**src/rtl/line_flush_pkg.sv**
```systemverilog
// ---------------------------------------------------------------------------
// line_flush_pkg
// Shared definitions for the line_flush block: the two line terminator
// bytes, the IDLE/SEND state encoding and a terminator test helper.
// ---------------------------------------------------------------------------
package line_flush_pkg;

    localparam logic [7:0] TERM_LF = 8'h0A;
    localparam logic [7:0] TERM_CR = 8'h0D;

    typedef enum logic [0:0] {
        IDLE = 1'b0,
        SEND = 1'b1
    } lf_state_e;

    // True when the low byte of a word ends a line.
    function automatic logic is_term(input logic [7:0] b);
        return (b == TERM_LF) || (b == TERM_CR);
    endfunction

endpackage

```
**src/rtl/line_flush_sfifo.sv**
```systemverilog
// ---------------------------------------------------------------------------
// sfifo
// Synchronous single-clock FIFO of depth 2**LGFLEN.
// Ports:
//   i_clk, i_reset      clock, synchronous active-high reset (empties FIFO)
//   i_wr, i_data        write request and word
//   i_rd                read request (pops the head)
//   o_data              current head word (valid when !o_empty)
//   o_fill              occupancy, 0 .. 2**LGFLEN
//   o_empty, o_full     occupancy flags
// A write while full is accepted only if a read happens in the same cycle.
// ---------------------------------------------------------------------------
module sfifo #(
    parameter int BW     = 8,
    parameter int LGFLEN = 8
) (
    input  logic              i_clk,
    input  logic              i_reset,
    input  logic              i_wr,
    input  logic [BW-1:0]     i_data,
    input  logic              i_rd,
    output logic [BW-1:0]     o_data,
    output logic [LGFLEN:0]   o_fill,
    output logic              o_empty,
    output logic              o_full
);

    localparam int DEPTH = 1 << LGFLEN;

    logic [BW-1:0]     mem [0:DEPTH-1];
    logic [LGFLEN-1:0] wr_ptr_q, wr_ptr_d;
    logic [LGFLEN-1:0] rd_ptr_q, rd_ptr_d;
    logic [LGFLEN:0]   fill_q, fill_d;
    logic              do_wr_s, do_rd_s;
    logic              empty_s, full_s;

    assign empty_s = (fill_q == {(LGFLEN+1){1'b0}});
    assign full_s  = fill_q[LGFLEN];

    // Pointer and occupancy next-state; pointers wrap naturally at 2**LGFLEN.
    always_comb begin
        wr_ptr_d = wr_ptr_q;
        rd_ptr_d = rd_ptr_q;
        fill_d   = fill_q;
        do_rd_s  = i_rd && !empty_s;
        do_wr_s  = i_wr && (!full_s || do_rd_s);
        if (do_wr_s) begin
            wr_ptr_d = wr_ptr_q + 1'b1;
        end else begin
            wr_ptr_d = wr_ptr_q;
        end
        if (do_rd_s) begin
            rd_ptr_d = rd_ptr_q + 1'b1;
        end else begin
            rd_ptr_d = rd_ptr_q;
        end
        case ({do_wr_s, do_rd_s})
            2'b10:   fill_d = fill_q + 1'b1;
            2'b01:   fill_d = fill_q - 1'b1;
            default: fill_d = fill_q;
        endcase
    end

    // Pointer and occupancy registers.
    always_ff @(posedge i_clk) begin
        if (i_reset) begin
            wr_ptr_q <= {LGFLEN{1'b0}};
            rd_ptr_q <= {LGFLEN{1'b0}};
            fill_q   <= {(LGFLEN+1){1'b0}};
        end else begin
            wr_ptr_q <= wr_ptr_d;
            rd_ptr_q <= rd_ptr_d;
            fill_q   <= fill_d;
        end
    end

    // Storage array; contents need no reset because the pointers define validity.
    always_ff @(posedge i_clk) begin
        if (do_wr_s) begin
            mem[wr_ptr_q] <= i_data;
        end
    end

    assign o_data  = mem[rd_ptr_q];
    assign o_fill  = fill_q;
    assign o_empty = empty_s;
    assign o_full  = full_s;

endmodule

```
**src/rtl/line_flush.sv**
```systemverilog
// ---------------------------------------------------------------------------
// line_flush
// Buffers incoming words and releases them a line at a time. A line is sent
// when a terminator (8'h0A / 8'h0D in the low byte) is buffered, when MAXLINE
// words are waiting, on an explicit flush, or after IDLE_TIMEOUT idle clocks.
// Ports:
//   i_clk, i_reset   clock, synchronous active-high reset
//   i_stb, i_data    input word strobe and data
//   i_flush          flush whatever is buffered
//   o_stb, o_data    output word valid / buffer head
//   i_busy           downstream stall; transfer when o_stb && !i_busy
//   o_fill           buffer occupancy
//   o_sending        high while a line is being sent
//   o_overflow       one-cycle pulse after a dropped write
// ---------------------------------------------------------------------------
module line_flush #(
    parameter int BW           = 8,
    parameter int LGFLEN       = 8,
    parameter int MAXLINE      = 80,
    parameter int IDLE_TIMEOUT = 0
) (
    input  logic              i_clk,
    input  logic              i_reset,
    input  logic              i_stb,
    input  logic [BW-1:0]     i_data,
    input  logic              i_flush,
    output logic              o_stb,
    output logic [BW-1:0]     o_data,
    input  logic              i_busy,
    output logic [LGFLEN:0]   o_fill,
    output logic              o_sending,
    output logic              o_overflow
);

    import line_flush_pkg::*;

    localparam int              IW        = (IDLE_TIMEOUT > 0) ? $clog2(IDLE_TIMEOUT + 1) : 1;
    localparam logic [IW-1:0]   IDLE_MAX  = IW'(IDLE_TIMEOUT);
    localparam logic [LGFLEN:0] MAXLINE_W = (LGFLEN+1)'(MAXLINE);
    localparam logic [LGFLEN:0] ONE_W     = (LGFLEN+1)'(1);
    localparam logic [LGFLEN:0] ZERO_W    = (LGFLEN+1)'(0);

    lf_state_e       state_q, state_d;
    logic [LGFLEN:0] remaining_q, remaining_d;
    logic [LGFLEN:0] n_term_q, n_term_d;
    logic [IW-1:0]   idle_cnt_q, idle_cnt_d;
    logic            overflow_q, overflow_d;

    logic [BW-1:0]   fifo_data_s;
    logic [LGFLEN:0] fifo_fill_s;
    logic            fifo_empty_s, fifo_full_s;
    logic            rd_s, wr_ok_s, term_wr_s, term_rd_s, timeout_s, head_term_s;

    // A word leaves only while sending, when one is present and downstream is ready.
    assign rd_s        = (state_q == SEND) && !fifo_empty_s && !i_busy;
    // Mirrors the FIFO acceptance rule: full is fine if the head leaves this cycle.
    assign wr_ok_s     = i_stb && (!fifo_full_s || rd_s);
    assign head_term_s = is_term(fifo_data_s[7:0]);
    assign term_wr_s   = wr_ok_s && is_term(i_data[7:0]);
    assign term_rd_s   = rd_s && head_term_s;
    assign timeout_s   = (IDLE_TIMEOUT != 0) && (idle_cnt_q == IDLE_MAX);

    sfifo #(
        .BW     (BW),
        .LGFLEN (LGFLEN)
    ) u_fifo (
        .i_clk   (i_clk),
        .i_reset (i_reset),
        .i_wr    (i_stb),
        .i_data  (i_data),
        .i_rd    (rd_s),
        .o_data  (fifo_data_s),
        .o_fill  (fifo_fill_s),
        .o_empty (fifo_empty_s),
        .o_full  (fifo_full_s)
    );

    // Terminator count, idle counter and overflow pulse next-state.
    always_comb begin
        n_term_d   = n_term_q;
        idle_cnt_d = idle_cnt_q;
        overflow_d = i_stb && !wr_ok_s;
        case ({term_wr_s, term_rd_s})
            2'b10:   n_term_d = n_term_q + 1'b1;
            2'b01:   n_term_d = n_term_q - 1'b1;
            default: n_term_d = n_term_q;
        endcase
        if (wr_ok_s || (state_q == SEND)) begin
            idle_cnt_d = {IW{1'b0}};
        end else if (idle_cnt_q != IDLE_MAX) begin
            idle_cnt_d = idle_cnt_q + 1'b1;
        end else begin
            idle_cnt_d = idle_cnt_q;
        end
    end

    // Line FSM: choose what starts a line and how many words it may carry.
    always_comb begin
        state_d     = state_q;
        remaining_d = remaining_q;
        case (state_q)
            IDLE: begin
                if (n_term_q != ZERO_W) begin
                    state_d     = SEND;
                    remaining_d = fifo_fill_s;
                end else if (fifo_fill_s >= MAXLINE_W) begin
                    state_d     = SEND;
                    remaining_d = MAXLINE_W;
                end else if (i_flush && !fifo_empty_s) begin
                    state_d     = SEND;
                    remaining_d = fifo_fill_s;
                end else if (timeout_s && !fifo_empty_s) begin
                    state_d     = SEND;
                    remaining_d = fifo_fill_s;
                end else begin
                    state_d     = IDLE;
                    remaining_d = remaining_q;
                end
            end
            SEND: begin
                if (rd_s) begin
                    // The line ends at its terminator or when its word budget runs out.
                    if (head_term_s || (remaining_q == ONE_W)) begin
                        state_d     = IDLE;
                        remaining_d = ZERO_W;
                    end else begin
                        state_d     = SEND;
                        remaining_d = remaining_q - 1'b1;
                    end
                end else begin
                    state_d     = SEND;
                    remaining_d = remaining_q;
                end
            end
            default: begin
                state_d     = IDLE;
                remaining_d = ZERO_W;
            end
        endcase
    end

    // Control registers.
    always_ff @(posedge i_clk) begin
        if (i_reset) begin
            state_q     <= IDLE;
            remaining_q <= ZERO_W;
            n_term_q    <= ZERO_W;
            idle_cnt_q  <= {IW{1'b0}};
            overflow_q  <= 1'b0;
        end else begin
            state_q     <= state_d;
            remaining_q <= remaining_d;
            n_term_q    <= n_term_d;
            idle_cnt_q  <= idle_cnt_d;
            overflow_q  <= overflow_d;
        end
    end

    assign o_stb      = (state_q == SEND) && !fifo_empty_s;
    assign o_data     = fifo_data_s;
    assign o_fill     = fifo_fill_s;
    assign o_sending  = (state_q == SEND);
    assign o_overflow = overflow_q;

endmodule

```
**config.mk**
```make
export PLATFORM = ihp-sg13g2
export DESIGN_NAME = line_flush
export DESIGN_NICKNAME = d
export VERILOG_FILES = /design/src/rtl/line_flush_pkg.sv /design/src/rtl/line_flush_sfifo.sv /design/src/rtl/line_flush.sv
export SDC_FILE = /design/constraint.sdc
export NUM_CORES = 2
export LEC_CHECK = 0
export ABC_CLOCK_PERIOD_IN_PS = 3890
export BUFFER_PORTS_ARGS = -buffer_cell sg13g2_buf_2
export CORE_MARGIN = 20
export CORE_UTILIZATION = 40
export DETAILED_ROUTE_END_ITERATION = 8
export GPL_TIMING_DRIVEN = 0
export HOLD_SLACK_MARGIN = 0.08
export MAX_ROUTING_LAYER = Metal4
export PLACE_DENSITY_LB_ADDON = 0.12
export SLEW_MARGIN = 20
export SYNTH_ARGS = -nofsm -noshare
export SYNTH_HDL_FRONTEND = slang
export SYNTH_HIERARCHICAL = 1
export SYNTH_SLANG_ARGS = --single-unit
```
**constraint.sdc**
```tcl
create_clock -name i_clk -period 3.89 [get_ports i_clk]
set_input_delay 0.1945 -clock i_clk [delete_from_list [all_inputs] [get_ports i_clk]]
set_output_delay 0.1945 -clock i_clk [all_outputs]
set_load 0.01 [all_outputs]
```
* Word-level counts from Yosys, hierarchy flattened *
Memory sizes are Yosys's and may differ from the RTL's. A register that Yosys moved wholly into a read port is not among the register bits.
Index checks and enable logic that the tools add are counted.

operators by class
  muxes and demuxes = 18
  reduce and logical (&&, ||, !) cells = 23
  equal/unequal tests = 11
  bitwise logic cells = 1
  $lt $le $gt $ge = 1
  $add $sub $neg = 7

operators by type and width
  operator                                                            count
  one-hot mux 9 bit (2 select lines)                                  3
  2-to-1 mux 9 bit                                                    5
  equality test 8 x 4 -> 1 bit (second input constant)                4
  subtractor 9 x 1 -> 9 bit (second input constant)                   3
  adder 9 x 1 -> 9 bit (second input constant)                        2
  adder 8 x 1 -> 8 bit (second input constant)                        2
  2-to-1 mux 8 bit                                                    2
  equality test 9 x 1 -> 1 bit (second input constant)                1
  greater-or-equal comparator 9 x 7 -> 1 bit (second input constant)  1
  logical AND 1 bit                                                   9
  zero test 9 bit                                                     1
  nonzero test 9 bit                                                  1
  2-to-1 mux 1 bit                                                    7
  logical OR 1 bit                                                    5
  equality test 2 x 1 -> 1 bit (second input constant)                2
  equality test 2 bit (second input constant)                         2
  zero test 1 bit                                                     4
  inequality test 4 bit (second input constant)                       1
  nonzero test 2 bit                                                  2
  inequality test 2 x 1 -> 1 bit (second input constant)              1
  one-hot mux 1 bit (2 select lines)                                  1
  AND reduction 2 bit                                                 1
  inverter 1 bit                                                      1

word-level totals
  input port bits = 13
  logic and storage cells = 69
  flip-flop bits (word level) = 45
  memory bits (writable) = 2048
  memories kept = 1

memory list
  name        words  bits a word  rd ports  clocked after Yosys merged registers in  wr ports  line                    RTL
  u_fifo.mem  256    8            1         1                                        1         line_flush_sfifo.sv:30  logic [BW-1:0] mem [0:DEPTH-1];

* Logic depth before layout (Yosys ltp) *
  depth in word-level cells = 9
  depth in mapped cells = 20

* Modules after synthesis *
Netlist, hierarchy kept.

by module, submodules not included
  module      area each (sq um)  sequential area each (sq um)  cells each  times used
  sfifo       181054.0           101945.7                      6573        1
  line_flush  2790.1             979.8                         196         1

* Least setup slack after synthesis *
Ideal clock, no wire load.

  kind = register to register
  start = reg with a tool-made name
  end = reg n_term_q[8]
  stages on the path, launching flop included = 17
  setup slack = 1.563 ns
  clock period less this slack = 2.327 ns
  data arrival time = 2.205 ns
  cell sequence = dfrbpq_1 > buf_8 > buf_16 > buf_8 > buf_8 > buf_8 > mux4_1 > mux2_1 > a221oi_1 > a221oi_1 > nand2b_1 > o21ai_1 > nand3_1 > buf_2 > and4_1 > a22oi_1 > mux2_1

RTL lines
  what                  line               RTL
  end signal, assigned  line_flush.sv:153  n_term_q <= n_term_d;
  end, declared         line_flush.sv:45   logic [LGFLEN:0] n_term_q, n_term_d;

==> reports/summary.txt <==
Critical Path Max Stage Delay: 0.52 ns
Sw frac: 16.6%
Post-synth cell types: 45
Avg Cell Area, Syn: 27.2 sq um
Critical R2R Capture: n_term_q[7]$_SDFFE_PP0P_
Worst-Margin Slew: 1.05 ns
P_sw: 0.00875 W
Slowest cell on crit path: a221oi_1
Fin crit share: 102%
CORE AREA: 0.456 sq mm
CTS clk-pin slew, worst paths: 0.03 ns
Clk root buf: buf_16
Critical-path cell list: buf_16 -> buf_16 -> buf_8 -> buf_8 -> buf_8 -> buf_8 -> buf_4 -> buf_8 -> mux4_1 -> mux2_1 -> a221oi_1 -> a22oi_1 -> mux2_2 -> or4_2 -> a221oi_1 -> o21ai_1 -> buf_2 -> a22oi_1 -> mux2_1
Clock network power share: 39.7%
Tapcells: 0
Initial antenna violation count: 33
TritonCTS Buffers: 344
Combinational group share of total power: 4.1%
1st-iter DRT viols: 7343
Vias in the first global route: 69400
GRT Overall Usage: 22.7%
Post-synth top area cell: dfrbpq_1
Max-fanout violation count: 4
Skew final: 0.0159 ns
P&R area growth vs syn: 23.6%
CTS tree: built
Share of layout cells above drive strength 1: 14.0%
IO Port Bufs: 31
Placer Congestion: 0.710
VDD IR max: 5.78 mV
RSZ-0062 raised after global routing: yes
Register area share after synthesis: 56.0%
Worst endpoint required time: 4.25 ns
First-pass GRT wire length: 860 mm
Worst Setup EP: n_term_q[7]$_SDFFE_PP0P_
Hold crit path type: primary input to register
Setup ws final: -0.0599 ns
Sink Count: 2101
Max Fanout on Critical Path: 8
Pint: 0.0439 W
Violated checks: fanout limit, setup timing
Ranking of synthesized cells by area: dfrbpq_1 (56%), mux2_1 (21%), mux4_1 (10%)
Total grt overflow: 0
Setup TNS: -0.395 ns
Fmax: 253 MHz
MaxCap Viol Count: 0
CTS HTree Levels: 6
Fin crit period: 3.95 ns
Post-route ant nets: 0
Starting density of the core: 40.3%
Routed vias/inst: 7.04
NumNets Final: 9937
Die area: 0.515 sq mm
# fillers: 23900
Startpoint Class: register
Io pins: 33
Setup violators final: 12
CP Capture Type: register
Die Y: 718 um
Syn Inst Count: 6769
Drc violations: 0
Final Max Tran Viols: 0
Final hold violations: 0
Post-synth top flop: dfrbpq_1
Chip Width: 718 um
DR pass1 iterations: 8
Final core occ: 49.8%
Deepest clock path buffer count: 4
Status: finished with violations
Reg2Reg Depth: 19
Critical Path AT: 4.31 ns
Skew-Pair Late Insertion Delay: 0.48 ns
FP Rows: 178
Via count: 70100
Seq pwr share: 56.1%
Final WL: 680 mm
Wire length per cell: 68.4 um
Yosys top cell area share: 56.0%
WS Path Type: register to register
FF-to-FF setup slack: -0.06 ns
Crit path top cell by count: buf_8
Max-slew headroom: 58.0%
Largest net degree at the start of global routing: 17
Post-Synthesis Cell Area: 0.184 sq mm
Leak Pwr: 16100 nW
PD cells: 232 mW/mm^2
#FFs+latches synth: 2101
Yosys warning total: 4
DP HPWL: 516 mm
==> worst min-delay path by stage <==
stage                                  endpoint  slack, ns                   startpoint  depth (start not counted)
floorplan           remaining_q[8]$_SDFFE_PP0P_       0.28  remaining_q[8]$_SDFFE_PP0P_                          2
global placement    remaining_q[5]$_SDFFE_PP0P_       0.30  remaining_q[5]$_SDFFE_PP0P_                          2
detailed placement     n_term_q[0]$_SDFFE_PP0P_       0.30     n_term_q[0]$_SDFFE_PP0P_                          2
CTS                 remaining_q[4]$_SDFFE_PP0P_       0.09                      i_flush                          6
global route        remaining_q[4]$_SDFFE_PP0P_       0.14                      i_flush                          6
finish              remaining_q[4]$_SDFFE_PP0P_       0.31                      i_flush                          6
==> layer usage <==
metal	GRT usage (%)	vias up	wire length (um)
Metal5	-	-	0
Metal4	1.29	0	48300
Metal3	29.1	3544	329000
Metal2	36.3	35400	303000
Metal1	-	31200	-
==> critical path, delay by kind of cell, from the launching register on <==
kind,cells,cell delay (ns)
AOI/OAI and AO/OA,5,1.20
DFF,1,0.20
muxes,4,0.80
buffers and inverters,9,1.26
and+or+nand+nor,1,0.36
==> state kept, by name (all words and copies together) (netlist names), named ones only <==
register and flops:
u_fifo/mem 2048, n_term_q 9, remaining_q 9, u_fifo/o_fill 9, u_fifo/rd_ptr_q 8, u_fifo/wr_ptr_q 8
o_overflow 1, o_sending 1
==> placed cells by master (no fill, tap or decap), types with 12 or more instances in the layout <==
master	n
nand2_1	122
buf_2	170
mux2_1	2111
and2_1	33
mux4_1	505
nand4_1	28
a221oi_1	42
buf_8	238
buf_1	675
nand2_2	23
nor3_1	17
nand3_1	45
inv_1	13
a22oi_1	144
buf_4	298
or2_1	12
nand2b_1	114
nor2_2	90
buf_16	510
o21ai_1	116
a21oi_1	60
a21oi_2	16
nor2b_1	43
nor2_1	194
tiehi	2101
a21o_1	12
dfrbpq_1	2098
xor2_1	13
==> cells by family after synthesis <==
kind of cell	Yosys count	synth area share, %
AO/OA/AOI/OAI	392	2.23
flip-flops	2101	56.0
XOR/XNOR	23	0.182
AND/OR/NAND/NOR	791	3.84
buffers and inverters	840	6.42
multiplexers	2620	31.3
other	2	0.00790
==> cell type report <==
type | count | area (sq um) | share of cell area, %
Tie cell | 2101 | 15200 | 6.71
Multi-Input combinational cell | 3826 | 69300 | 30.5
Timing Repair Buffer | 716 | 9780 | 4.30
Buffer | 815 | 13200 | 5.83
Sequential cell | 2101 | 103000 | 45.3
Clock buffer | 366 | 16600 | 7.29
Inverter | 19 | 132 | 0.0583
Antenna cell | 10 | 54.4 | 0.0239
==> Yosys cell counts (3+ instances only) <==
| library cell | n |
|---|---|
| nor2b_1 | 47 |
| nand2b_1 | 114 |
| and2_1 | 34 |
| buf_4 | 252 |
| xnor2_1 | 10 |
| nor2_2 | 86 |
| nand2_1 | 131 |
| or3_1 | 6 |
| nand2_2 | 14 |
| xor2_1 | 13 |
| and3_1 | 5 |
| and4_1 | 6 |
| nor4_1 | 13 |
| a21o_1 | 14 |
| nor4_2 | 4 |
| buf_1 | 267 |
| inv_2 | 4 |
| nand3b_1 | 6 |
| or2_1 | 12 |
| nor2_1 | 198 |
| or4_1 | 3 |
| a221oi_1 | 42 |
| nor3_1 | 24 |
| or2_2 | 6 |
| nand3_1 | 45 |
| a21oi_2 | 3 |
| buf_8 | 207 |
| o21ai_1 | 116 |
| nand4_1 | 28 |
| inv_1 | 13 |
| mux4_1 | 505 |
| dfrbpq_1 | 2101 |
| buf_16 | 9 |
| a22oi_1 | 144 |
| a21oi_1 | 73 |
| nor2b_2 | 4 |
| buf_2 | 85 |
| mux2_1 | 2115 |
==> per-stage QoR <==
step           hold WS (ns)  worst slack (ns)  area [sq um]  power (W)  instances
2_1_floorplan         0.282              1.56        199000     0.0308       8868
3_3_place_gp          0.302             -1.73        199000     0.0315       8899
3_5_place_dp          0.302             -4.43        203000     0.0317       9351
4_1_cts              0.0916          0.000143        226000     0.0523       9879
5_1_grt               0.140            -0.133        227000     0.0534       9948
6_report              0.307           -0.0599        227000     0.0527       9954
==> power by group through the flow <==
stage	sequential [W]	clock (W)	combinational, W
5_1_grt	0.0296	0.0215	0.00227
4_1_cts	0.0296	0.0207	0.00203
3_3_place_gp	0.0298	0	0.00167
6_report	0.0296	0.0209	0.00217
2_1_floorplan	0.0298	0	0.000989
3_5_place_dp	0.0298	0	0.00187
==> repair_timing <==
action | 4_1_cts | 5_1_grt
resized for setup | 606 | 106
setup endpoints to repair | 27 | 87
setup buffers | 164 | 87
pin swaps | 65 | 70
hold buffers | 5 | 0
hold endpoints to repair | 24 | 0
No activity file was read; power rests on OpenSTA's default activity.
